==> config.mk <==
export PLATFORM = asap7
export DESIGN_NAME = pipelined_addsub
export DESIGN_NICKNAME = d
export VERILOG_FILES = /design/src/rtl/pipelined_addsub.sv
export SDC_FILE = /design/constraint.sdc
export NUM_CORES = 1
export LEC_CHECK = 0
export BUFFER_PORTS_ARGS = -buffer_cell BUFx2_ASAP7_75t_R
export CAP_MARGIN = 30
export CORE_MARGIN = 1.2
export CORE_UTILIZATION = 59
export CORNER = BC
export CTS_CLUSTER_DIAMETER = 40
export DETAILED_ROUTE_END_ITERATION = 7
export GPL_TIMING_DRIVEN = 0
export PLACE_DENSITY_LB_ADDON = 0.2
export SYNTH_ARGS = -nofsm -noshare
export SYNTH_HDL_FRONTEND = slang
export SYNTH_SLANG_ARGS = --single-unit
export TNS_END_PERCENT = 10
==> constraint.sdc <==
# times in ps, capacitances in fF
create_clock -name clk -period 500 [get_ports clk]
set_clock_uncertainty 20 [all_clocks]
set_input_delay 50 -clock clk [delete_from_list [all_inputs] [get_ports clk]]
set_output_delay 50 -clock clk [all_outputs]
set_load 5 [all_outputs]
==> src/rtl/pipelined_addsub.sv <==
// Pipelined carry-lookahead adder/subtractor with valid/ready handshake on both sides.
// WIDTH bits are split into STAGES slices of 4-bit CLA groups; inter-slice carries are registered.
module pipelined_addsub #(
  parameter int unsigned WIDTH  = 32,
  parameter int unsigned STAGES = 2
) (
  input  logic             clk,
  input  logic             rst_n,
  input  logic             in_valid,
  output logic             in_ready,
  input  logic [WIDTH-1:0] a,
  input  logic [WIDTH-1:0] b,
  input  logic [1:0]       op,
  input  logic             carry_in,
  output logic             out_valid,
  input  logic             out_ready,
  output logic [WIDTH-1:0] sum,
  output logic             cout,
  output logic             ovf,
  output logic             zero,
  output logic             neg
);

  localparam int SW     = int'(WIDTH / STAGES);
  localparam int Groups = SW / 4;

  if ((STAGES < 1) || (WIDTH % (4 * STAGES) != 0)) begin : g_bad_params
    $error("pipelined_addsub: WIDTH must be a non-zero multiple of 4*STAGES");
  end

  // Returns {group carry-out, 4-bit sum}.
  function automatic logic [4:0] cla4(input logic [3:0] x, input logic [3:0] y, input logic ci);
    logic [3:0] g, p;
    logic [4:0] c;
    g    = x & y;
    p    = x ^ y;
    c[0] = ci;
    c[1] = g[0] | (p[0] & ci);
    c[2] = g[1] | (p[1] & g[0]) | (p[1] & p[0] & ci);
    c[3] = g[2] | (p[2] & g[1]) | (p[2] & p[1] & g[0]) | (p[2] & p[1] & p[0] & ci);
    c[4] = g[3] | (p[3] & g[2]) | (p[3] & p[2] & g[1]) | (p[3] & p[2] & p[1] & g[0])
         | (p[3] & p[2] & p[1] & p[0] & ci);
    return {c[4], p ^ c[3:0]};
  endfunction

  // Groups ripple group-to-group; returns {slice carry-out, slice sum}.
  function automatic logic [SW:0] slice_add(input logic [SW-1:0] x, input logic [SW-1:0] y,
                                            input logic ci);
    logic [SW-1:0] s;
    logic          c;
    logic [4:0]    r;
    s = '0;
    c = ci;
    for (int i = 0; i < Groups; i++) begin
      r          = cla4(x[4*i +: 4], y[4*i +: 4], c);
      s[4*i +: 4] = r[3:0];
      c          = r[4];
    end
    return {c, s};
  endfunction

  logic [WIDTH-1:0]  b_cond;
  logic              c0;
  logic [STAGES-1:0] slice_v;
  logic [STAGES:0]   take;

  assign b_cond = op[0] ? ~b : b;
  assign c0     = op[1] ? carry_in : op[0];

  always_comb begin
    take[STAGES] = !out_valid || out_ready;
    for (int k = int'(STAGES) - 1; k >= 0; k--) begin
      take[k] = !slice_v[k] || take[k+1];
    end
  end

  assign in_ready = take[0];

  // Slice register k: x_q holds finished sum bits below slice k and raw A above,
  // y_q holds the still-unprocessed conditioned B bits, c_q the carry into slice k.
  for (genvar k = 0; k < int'(STAGES); k++) begin : g_slice
    localparam int YW = int'(WIDTH) - k * SW;

    logic [WIDTH-1:0] x_d, x_q;
    logic [YW-1:0]    y_d, y_q;
    logic             c_d, c_q, v_d, v_q;
    logic [SW:0]      res;

    if (k == 0) begin : g_head
      assign x_d = a;
      assign y_d = b_cond;
      assign c_d = c0;
      assign v_d = in_valid;
    end else begin : g_body
      always_comb begin
        x_d = g_slice[k-1].x_q;
        x_d[(k-1)*SW +: SW] = g_slice[k-1].res[SW-1:0];
      end
      assign y_d = g_slice[k-1].y_q[YW+SW-1:SW];
      assign c_d = g_slice[k-1].res[SW];
      assign v_d = g_slice[k-1].v_q;
    end

    always_ff @(posedge clk or negedge rst_n) begin
      if (!rst_n) begin
        v_q <= 1'b0;
        x_q <= '0;
        y_q <= '0;
        c_q <= 1'b0;
      end else if (take[k]) begin
        v_q <= v_d;
        if (v_d) begin
          x_q <= x_d;
          y_q <= y_d;
          c_q <= c_d;
        end
      end
    end

    assign res        = slice_add(x_q[k*SW +: SW], y_q[SW-1:0], c_q);
    assign slice_v[k] = v_q;
  end

  logic [WIDTH-1:0] fin_sum;
  logic             fin_cout, fin_ovf;

  // Carry into the MSB is recovered from sum ^ a ^ b' at the top bit.
  always_comb begin
    fin_sum = g_slice[STAGES-1].x_q;
    fin_sum[(STAGES-1)*SW +: SW] = g_slice[STAGES-1].res[SW-1:0];
    fin_cout = g_slice[STAGES-1].res[SW];
    fin_ovf  = fin_sum[WIDTH-1] ^ g_slice[STAGES-1].x_q[WIDTH-1]
             ^ g_slice[STAGES-1].y_q[SW-1] ^ fin_cout;
  end

  always_ff @(posedge clk or negedge rst_n) begin
    if (!rst_n) begin
      out_valid <= 1'b0;
      sum       <= '0;
      cout      <= 1'b0;
      ovf       <= 1'b0;
      zero      <= 1'b0;
      neg       <= 1'b0;
    end else if (take[STAGES]) begin
      out_valid <= slice_v[STAGES-1];
      if (slice_v[STAGES-1]) begin
        sum  <= fin_sum;
        cout <= fin_cout;
        ovf  <= fin_ovf;
        zero <= (fin_sum == '0);
        neg  <= fin_sum[WIDTH-1];
      end
    end
  end

endmodule

==> summary.txt, run 1 <==
Diodes inserted: 0
CTS root buf: BUFx4
Clk Latency, worst-skew pair: 62 ps
Final setup fails: 0
DRC viols: 0
CTS Sinks: 152
Crit Path Max Fanout: 4
Global Route Usage Sum: 0.103
Cts bufs inserted: 17
Vias in the first global route: 7495
Multi-input gate area: 54.0 sq um
Netlist cell types: 31
Antenna Nets Post-Route: 0
Worst-path clk slew: 11 ps
Avg WL per Cell: 1.81 microns
Syn Std Cell Area: 117 sq um
Fillers: 934
Detailed Routing Iterations Pass 1: 4
IO buf count: 106
Global-route wire length before repair: 3590 microns
Post-synthesis instance total: 743
Hold Path Class: in -> reg
Die height: 16.5 microns
Largest family of logic cells by synthesized area: compound AO/OA/AOI/OAI gates
Top cells by area, synth: DFFASRHQNx1 49%, OA21x2 5.7%, XOR2x2 5.6%
Setup TNS: 0 ps
Worst flop-to-flop path startpoint: g_slice[1].x_q[18]
Vias post-DR: 7921
Pwr/cell area: 13400 mW/mm^2
Crit end category: register
Gpl congestion: 0.574
Relative slew slack: 0.621
Pleak: 77.4 nW
Post-layout min period: 417 ps
CP Cell Sequence: OA211x2 -> AO21x1 -> OR2x2 -> OR2x2 -> OAI21x1 -> FAx1 -> FAx1 -> OR3x1 -> OR4x1 -> OR5x1 -> OR5x1 -> NOR2x1 -> AO32x1
DRT iter0 DRCs: 194
Synthesized area per cell: 0.158 sq um
Die Wd: 16.5 microns
Max-slew violations: 0
IO Pins: 109
Worst slew pin tran: 121 ps
Seq cells post-synth: 152
Peak supply drop: 5.01 mV
Clock tree buffer depth: 2
Synth area leader: DFFASRHQNx1
Global route overflow: 0
Crit Path Category: reg -> reg
Flip-flop and latch area: 57.6 sq um
Max-Cap Viols: 0
Worst r2r dst: zero
Compound-Gate Fraction of Synth Area: 0.167
Post-cts sizing count: 0
Slowest stage cell, crit path: DFFASRHQNx1
Area growth, synth to finish: 25.8%
Async set or reset register ratio after synthesis: 1.00
Ys flop type: DFFASRHQNx1
Worst EP arrival: 442 ps
Number of H-tree levels: 4
CTS tree: done
Status: complete, no violations
Share of layout cells above drive strength 1: 0.446
Ys Warns: 1
XOR/XNOR share of the synthesized area: 0.0949
Total Die Area: 272 sq um
RSZ-0062 raised after global routing: false
WP data required: 526 ps
Core area: 193 sq um
Hold path start: b[2]
Hold Path Stages: 3
Row count: 51
R2R depth: 13
Simple-gate share of the synthesized area: 0.152
Crit path largest cell delay: 56 ps
Adder-Cell Fraction of Synth Area: 0.0459
Hold EP: g_slice[0].y_q[2]
Final Cycle Share: 0.833
CP Launch Type: register
Post-DP HPWL: 1670 microns
Final wirelength: 2240 microns
Final nets: 1211
Post-synth top area share: 0.491
Initial Util: 0.607
Hold Fails Final Rpt: 0
Via/cell ratio: 6.41
R2R Setup Slk: 83 ps
Max Freq: 2.40 GHz
Largest net degree at the start of global routing: 62
Post-synthesis sequential area ratio: 0.491
Final Core Density: 0.763
cell type report:
| class | instances | area share |
|---|---|---|
| Inverter | 65 | 0.0193 |
| Timing Repair Buffer | 209 | 0.107 |
| Buffer | 38 | 0.0188 |
| Tie cell | 152 | 0.0451 |
| Sequential cell | 152 | 0.391 |
| Clock inverter | 6 | 0.00316 |
| Tap cell | 102 | 0.0202 |
| Multi-Input combinational cell | 487 | 0.366 |
| Clock buffer | 24 | 0.0302 |
flip-flops by register name (all words and copies together) (netlist names):
register	count
sum	32
out_valid	1
zero	1
ovf	1
g_slice.v_q	2
g_slice.y_q	48
g_slice.c_q	2
g_slice.x_q	64
cout	1
critical path: cells and delay by family (launching register included):
family	cells	cell delay, ps
simple gates	7	170
compound gates	4	83
fa+ha+maj	2	71
flops	1	56
where the power goes:
| group | internal [mW] | switching (mW) | leakage [nW] |
|---|---|---|---|
| logic | 0.425 | 0.407 | 54.7 |
| clock network | 0.251 | 0.171 | 4.50 |
| registers | 0.605 | 0.121 | 18.3 |
| total | 1.28 | 0.699 | 77.4 |
logic make-up (layout without fill, tap and decap cells):
logic type | Yosys count | in the layout
AND/OR/NAND/NOR | 200 | 200
AO/OA/AOI/OAI | 187 | 187
flip-flops | 152 | 152
buffers and inverters | 103 | 342
XOR/XNOR | 69 | 69
adder cells (fa/ha/maj) | 31 | 31
other | 1 | 152
metrics by stage:
| stage | area, sq um | hold slack, ps | power, mW | instances | setup WS (ps) |
|---|---|---|---|---|---|
| 2_1_floorplan | 124 | 13.1 | 1.40 | 894 | 113 |
| 3_3_place_gp | 135 | 22.6 | 1.54 | 1102 | 91.4 |
| 3_5_place_dp | 135 | 23.2 | 1.55 | 1104 | 89.2 |
| 4_1_cts | 147 | 0.0720 | 1.98 | 1230 | 85.5 |
| 5_1_grt | 148 | 0.0199 | 2.04 | 1235 | 77.0 |
| 6_report | 148 | 2.45 | 1.98 | 1235 | 83.4 |
cells in the final DEF, fill, tap and decap left out, types with 3 or more instances in the layout:
| master | synthesis | layout |
|---|---|---|
| OA211x2 | 8 | 8 |
| FAx1 | 18 | 18 |
| OR3x1 | 12 | 12 |
| BUFx2 | 38 | 247 |
| TIEHIx1 | 1 | 152 |
| INVx1 | 65 | 65 |
| MAJx2 | 13 | 13 |
| AO21x1 | 63 | 63 |
| AND2x2 | 57 | 57 |
| AOI21x1 | 40 | 40 |
| XNOR2x2 | 24 | 24 |
| XNOR2x1 | 4 | 4 |
| BUFx12 | 0 | 3 |
| DFFASRHQNx1 | 152 | 152 |
| NOR2x1 | 36 | 36 |
| BUFx10 | 0 | 16 |
| XOR2x2 | 41 | 41 |
| AND3x1 | 11 | 11 |
| OR2x2 | 12 | 12 |
| OA21x2 | 65 | 65 |
| OR4x1 | 5 | 5 |
| INVx3 | 0 | 4 |
| NAND2x1 | 59 | 59 |
worst max path at each step:
stage	startpoint	to	depth (start not counted)
floorplan	g_slice[1].x_q[18]	zero	13
global route	g_slice[1].y_q[2]	zero	13
detailed placement	g_slice[1].x_q[18]	zero	13
finish	g_slice[1].x_q[18]	zero	13
global placement	g_slice[1].x_q[18]	zero	13
CTS	g_slice[1].x_q[18]	zero	13
per-layer routing:
layer / routed length [microns] / track usage
M5: 75 / 0.0288
M7: 0 / 0
M6: 0 / 0
M4: 290 / 0.0293
M2: 778 / 0.244
M3: 1090 / 0.206
cells in the mapped netlist (all sizes together), types with 2 or more instances:
cell       number
FA             18
OA222           2
BUF            38
AO21           63
XNOR2          28
DFFASRHQN     152
NOR2           36
OA211           8
MAJ            13
OA22            2
AOI21          40
NAND2          59
AND5            2
AND2           57
XOR2           41
NAND3           2
OA21           65
OR3            12
OA31            2
INV            65
OAI21           2
OR2            12
OR4             5
AND4            2
AND3           11
OR5             2
repair_timing:
| item | 4_1_cts | 5_1_grt |
|---|---|---|
| setup buffers | 0 | 0 |
| endpoints found under the setup margin | 0 | 0 |
| endpoints found under the hold margin | 100 | 7 |
| hold buffers | 96 | 5 |
No activity file was read; power rests on OpenSTA's default activity.
==> inputs of run 2 (changes only) <==
Clock period 500 ps to 400 ps, I/O delays scaled along.
==> summary.txt, run 2 (synthesized netlist as in run 1, its figures left out) <==
IO Pins: 109 (unchanged)
WP data required: 426 ps (-100 ps)
Final Core Density: 0.793 (+0.0296)
Fillers: 852 (-8.8%)
CTS tree: done
Initial Util: 0.607 (unchanged)
Share of layout cells above drive strength 1: 0.480 (+0.0344)
Clock tree buffer depth: 2 (unchanged)
Relative slew slack: 0.586 (-0.0356)
Pleak: 81.0 nW (+4.6%)
Worst slack at placement: -10.8 ps (-100 ps)
Most frequent cells in the layout: 304 x BUFx2, 152 x DFFASRHQNx1, 152 x TIEHIx1
Clk Latency, worst-skew pair: 62 ps (about the same)
Via/cell ratio: 6.40 (-0.14%)
Largest register FFs: 64 (unchanged)
Status: complete, no violations
Gpl congestion: 0.574 (unchanged)
IO buf count: 106 (unchanged)
Crit Path Category: reg -> reg
Crit Path Max Fanout: 3 (-1)
Area growth, synth to finish: 30.7%
Vias in the first global route: 7970 (+6.3%)
Global-route wire length before repair: 3820 microns (+6.5%)
CTS root buf: BUFx4
Max-Cap Viols: 0 (unchanged)
Max Freq: 2.54 GHz (+6.0%)
Post-route setup slack: 6.81 ps (-76.5 ps)
Final nets: 1286 (+6.2%)
Final instance area: 153 sq um (+3.9%)
Worst-path clk slew: 12 ps (about the same)
Commonest non-fill, non-tap cell in the layout: BUFx2
Hold Fails Final Rpt: 0 (unchanged)
Global route overflow: 0 (unchanged)
DR WL M4: 313 microns (+7.9%)
Largest net degree at the start of global routing: 62 (unchanged)
Vias post-DR: 8390 (+5.9%)
Crit end category: register
Diodes inserted: 0 (unchanged)
Final Non-Filler Cells: 1310 (+6.1%)
Flip-flop and latch area: 57.6 sq um (unchanged)
Post-DP Area: 135 sq um (unchanged)
Die Wd: 16.5 microns (unchanged)
Cells after DPL: 1104 (unchanged)
Number of H-tree levels: 4 (unchanged)
Cts bufs inserted: 17 (unchanged)
Final Cycle Share: 0.983 (+0.150)
CTS Sinks: 152 (unchanged)
R2R Setup Slk: 7 ps (-77 ps)
Post-DP HPWL: 1670 microns (unchanged)
Global Route Usage Sum: 0.110 (+0.00655)
Worst slew pin tran: 133 ps (+11.4 ps)
Detailed Routing Iterations Pass 1: 4 (unchanged)
Antenna Nets Post-Route: 0 (unchanged)
Max-slew violations: 0 (unchanged)
Total Die Area: 272 sq um (unchanged)
Worst EP arrival: 419 ps (-24 ps)
Final setup fails: 0 (unchanged)
RSZ-0062 raised after global routing: false
DRC viols: 0 (unchanged)
Row count: 51 (unchanged)
Multi-input gate area: 54.0 sq um (unchanged)
Wl on M2: 796 microns (+2.3%)
Die height: 16.5 microns (unchanged)
Post-cts sizing count: 0 (unchanged)
Core area: 193 sq um (unchanged)
M3 wire len: 1190 microns (+9.1%)
Peak supply drop: 6.45 mV (+29%)
Top flop regs: g_slice.x_q: 64 flops, g_slice.y_q: 48 flops, sum: 32 flops
Most flop-heavy register: g_slice.x_q
Hold Path Class: in -> reg
Pwr Total: 2.53 mW (+28%)
CP Launch Type: register
Post-layout min period: 393 ps (-23.5 ps)
Avg WL per Cell: 1.82 microns (+0.43%)
Final wirelength: 2380 microns (+6.5%)
DRT iter0 DRCs: 205 (+5.7%)
Pwr/cell area: 16500 mW/mm^2 (+23%)
[run 2: changes by cell type in the layout (fill, tap and decap cells not counted), sizes merged]
| cell | before | now |
|---|---|---|
| BUF | 271 | 346 |
[run 2: path summary, 6_finish.rpt]
check,from,endpoint,depth (start not counted)
min in group asynchronous,rst_n,sum[29],5
max in group asynchronous,rst_n,g_slice[1].c_q,5
max,g_slice[1].c_q,zero,13
max reg2reg,g_slice[1].c_q,zero,13
min,b[12],g_slice[0].y_q[12],4
min reg2reg,g_slice[1].x_q[0],g_slice[1].x_q[0],1
[run 2: power by group]
group          switching, mW  internal [mW]
logic                  0.532          0.570
clock network          0.216          0.314
registers              0.143          0.756
[run 2: what timing repair did]
item	CTS	global route
endpoints found under the setup margin	1	1
setup buffers	15	3
pin swaps	3	9
hold endpoints to repair	107	3
cloned	0	0
hold buffers	155	3
[run 2: per-stage QoR]
| step | hold WS, ps | TNS [ps] |
|---|---|---|
| floorplan | 3.10 | 0 |
| global placement | 22.6 | -8.55 |
| detailed placement | 23.2 | -10.8 |
| CTS | 0.144 | 0 |
| global route | 0.0593 | 0 |
| finish | 2.31 | 0 |
[run 2: routing by layer]
layer | vias up | part of all wire | track usage
M1 | 3123 | - | -
M2 | 4594 | 0.33 | 0.251
M3 | 587 | 0.50 | 0.226
M4 | 84 | 0.13 | 0.0321
M5 | 2 | 0.034 | 0.0296
M6 | 0 | 0 | 0
M7 | - | 0 | 0
[run 2: final cells by class]
cell class,count,share of cell area
Sequential cell,152,0.376
Multi-Input combinational cell,487,0.352
Timing Repair Buffer,284,0.140
Tie cell,152,0.0434
Clock buffer,24,0.0291
Tap cell,102,0.0194
Inverter,65,0.0186
Buffer,38,0.0181
Clock inverter,6,0.00304
[run 2: critical path, cell delays in order (launching register included)]
cell and delay [ps]:
DFFASRHQNx1 45, MAJx2 27, OA221x2 24, OR2x2 19
OR2x2 20, OAI21x1 12, FAx1 23, FAx1 50
OR3x1 29, OR4x1 26, OR5x1 27, OR5x1 28
NOR2x1 8, AO32x1 18
==> inputs of run 3 (changes only) <==
Settings changed: ABC_AREA set to 1, CORE_UTILIZATION 59 to 61, CTS_BUF_LIST set to BUFx2_ASAP7_75t_R BUFx4_ASAP7_75t_R BUFx8_ASAP7_75t_R.
==> summary.txt, run 3 <==
Relative slew slack: 0.709 (+0.124)
Setup TNS: 0 ps (unchanged)
Ys Warns: 1 (unchanged)
DRC viols: 0 (unchanged)
Core area: 193 sq um (unchanged)
Post-synth top area share: 0.476 (-0.0156)
Number of H-tree levels: 4 (unchanged)
Pwr Total: 2.35 mW (-7.0%)
Worst EP arrival: 376 ps (-43 ps)
Peak supply drop: 4.89 mV (-24%)
Post-synthesis instance total: 842 (+13%)
CTS Sinks: 152 (unchanged)
Worst slew pin tran: 93.0 ps (-39.5 ps)
Hold EP: g_slice[0].y_q[2]
Hold Fails Final Rpt: 0 (unchanged)
Crit end category: register
Die Wd: 16.5 microns (about the same)
Synthesized area per cell: 0.144 sq um (-8.9%)
Vias post-DR: 8726 (+4.0%)
Diodes inserted: 0 (unchanged)
Most flop-heavy register: g_slice.x_q
Seq cells post-synth: 152 (unchanged)
Commonest non-fill, non-tap cell in the layout: BUFx2
Largest net degree at the start of global routing: 47 (-24%)
Post-DP HPWL: 1750 microns (+4.5%)
Clk Latency, worst-skew pair: 62 ps (about the same)
Final Cycle Share: 0.875 (-0.108)
Netlist cell types: 30 (-3.2%)
Global Route Usage Sum: 0.117 (+0.00675)
Final setup fails: 0 (unchanged)
Ys flop type: DFFASRHQNx1
Crit Path Category: reg -> reg
Cts bufs inserted: 17 (unchanged)
Buffer count from post-CTS setup fixing: 0 (-15)
Via/cell ratio: 6.22 (-2.8%)
Top-count cell post-synth: NOR2x1
Max-slew violations: 0 (unchanged)
Row count: 51 (unchanged)
IO buf count: 107 (+0.94%)
CP Launch Type: register
Hold Buf Count CTS: 153 (-1.3%)
Final wirelength: 2500 microns (+5.0%)
RSZ-0062 raised after global routing: false
Total Die Area: 272 sq um (about the same)
Worst hold slack: 3.45 ps (+1.14 ps)
Status: complete, no violations
Wl on M2: 809 microns (+1.6%)
CTS root buf: BUFx4
DR WL M4: 327 microns (+4.5%)
Async set or reset register ratio after synthesis: 1.00 (unchanged)
Largest register FFs: 64 (unchanged)
R2R Setup Slk: 50 ps (+43 ps)
Pleak: 74.6 nW (-8.0%)
CTS tree: done
Hold path start: b[2]
Hold Path Class: in -> reg
Post-layout min period: 350 ps (-43.3 ps)
Worst flop-to-flop path startpoint: g_slice[1].y_q[9]
Vias in the first global route: 8408 (+5.5%)
Antenna Nets Post-Route: 0 (unchanged)
Hold Path Stages: 4 (unchanged)
Global-route wire length before repair: 4040 microns (+5.8%)
WP data required: 426 ps (about the same)
Share of layout cells above drive strength 1: 0.338 (-0.142)
Most frequent cells in the layout: 306 x BUFx2, 168 x NOR2x1, 152 x DFFASRHQNx1, 152 x TIEHIx1, 147 x AO21x1
Final nets: 1377 (+7.1%)
Gpl congestion: 0.560 (-2.5%)
Top cells by area, synth: DFFASRHQNx1 48%, NOR2x1 12%, AO21x1 11%
Avg WL per Cell: 1.78 microns (-1.9%)
Post-route setup slack: 50.1 ps (+43.3 ps)
Post-synthesis sequential area ratio: 0.476 (-0.0156)
Die height: 16.5 microns (about the same)
Global route overflow: 0 (unchanged)
Initial Util: 0.627 (+0.0199)
Crit Path Max Fanout: 4 (+1)
Post-synth top cells: 168 x NOR2x1, 152 x DFFASRHQNx1, 147 x AO21x1
Synth area leader: DFFASRHQNx1
Pwr/cell area: 15100 mW/mm^2 (-8.5%)
Worst slack at placement: 54.7 ps (+65.6 ps)
M3 wire len: 1300 microns (+9.1%)
Detailed Routing Iterations Pass 1: 4 (unchanged)
IO Pins: 109 (unchanged)
Max-Cap Viols: 0 (unchanged)
Area growth, synth to finish: 28.6%
Worst r2r dst: zero
Clock tree buffer depth: 2 (unchanged)
Post-cts sizing count: 0 (unchanged)
R2R depth: 14 (+1)
Syn Std Cell Area: 121 sq um (+3.3%)
Top flop regs: g_slice.x_q: 64 flops, g_slice.y_q: 48 flops, sum: 32 flops
Max Freq: 2.86 GHz (+12%)
DRT iter0 DRCs: 200 (-2.4%)
Worst-path clk slew: 13 ps (+2 ps)
[run 3: cell types whose count changed after synthesis, moves of 25 or more]
cell     delta
AND2x2     -42
AO21x1     +84
AOI21x1    -25
INVx1      +66
NAND2x1    -34
NOR2x1    +132
OA21x2     -59
OAI21x1    +25
[run 3: critical path: stages, from the launching register on]
cell	delay (ps)
DFFASRHQNx1	60
XNOR2x2	29
NOR2x1	10
AND2x2	17
INVx1	7
OAI21x1	10
AOI21x1	20
FAx1	44
OR4x1	33
OR4x1	30
NOR2x1	11
NAND2x1	9
NOR3x1	11
OAI21x1	11
OAI21x1	10
[run 3: cells by family (layout without fill, tap and decap cells)]
logic type | after synthesis | after routing | synth area share
xor gates and xnor gates | 65 | 65 | 0.0863
and+or+nand+nor | 233 | 233 | 0.174
DFF | 152 | 152 | 0.476
adders and majority gates | 22 | 22 | 0.0347
other | 1 | 152 | 0.000361
AOI/OAI and AO/OA | 203 | 203 | 0.160
buffers and inverters | 166 | 473 | 0.0684
[run 3: through the flow]
step                       util  cell area, sq um  std cells
after floorplan               -               128        993
after global placement    0.716               139       1202
after detailed placement  0.721               139       1205
after CTS                 0.801               155       1389
after global routing      0.806               156       1402
final                     0.806               156       1402
[run 3: where the power goes]
part / switching, mW / total, mW / internal, mW
sequential: 0.147 / 0.862 / 0.715
clock: 0.221 / 0.449 / 0.228
combinational: 0.561 / 1.04 / 0.483
[run 3: area by class of cell]
type                    count  area [sq um]
fillers                   819          37.5
clock inverters            11         0.889
clock buffers              20          3.32
multi-input cells         523          55.2
plain buffers              34          2.49
tie cells                 152          6.65
flip-flops and latches    152          57.6
repair buffers            276          20.9
well taps                 102          2.97
inverters                 132          5.79
[run 3: worst max-delay path by stage]
stage	startpoint	to	slack, ps	cells past startpoint
floorplan	g_slice[1].y_q[9]	zero	83	14
global placement	g_slice[1].y_q[9]	zero	57	14
detailed placement	g_slice[1].y_q[9]	zero	55	14
CTS	g_slice[1].y_q[9]	zero	51	14
global route	g_slice[1].y_q[9]	zero	43	14
finish	g_slice[1].y_q[9]	zero	50	14
[run 3: routing by layer]
layer / up-vias / share of wire / global-route usage
M7: - / 0 / 0
M6: 0 / 0 / 0
M5: 0 / 0.026 / 0.0281
M4: 78 / 0.13 / 0.0328
M3: 647 / 0.52 / 0.250
M2: 4687 / 0.32 / 0.259
M1: 3314 / - / -
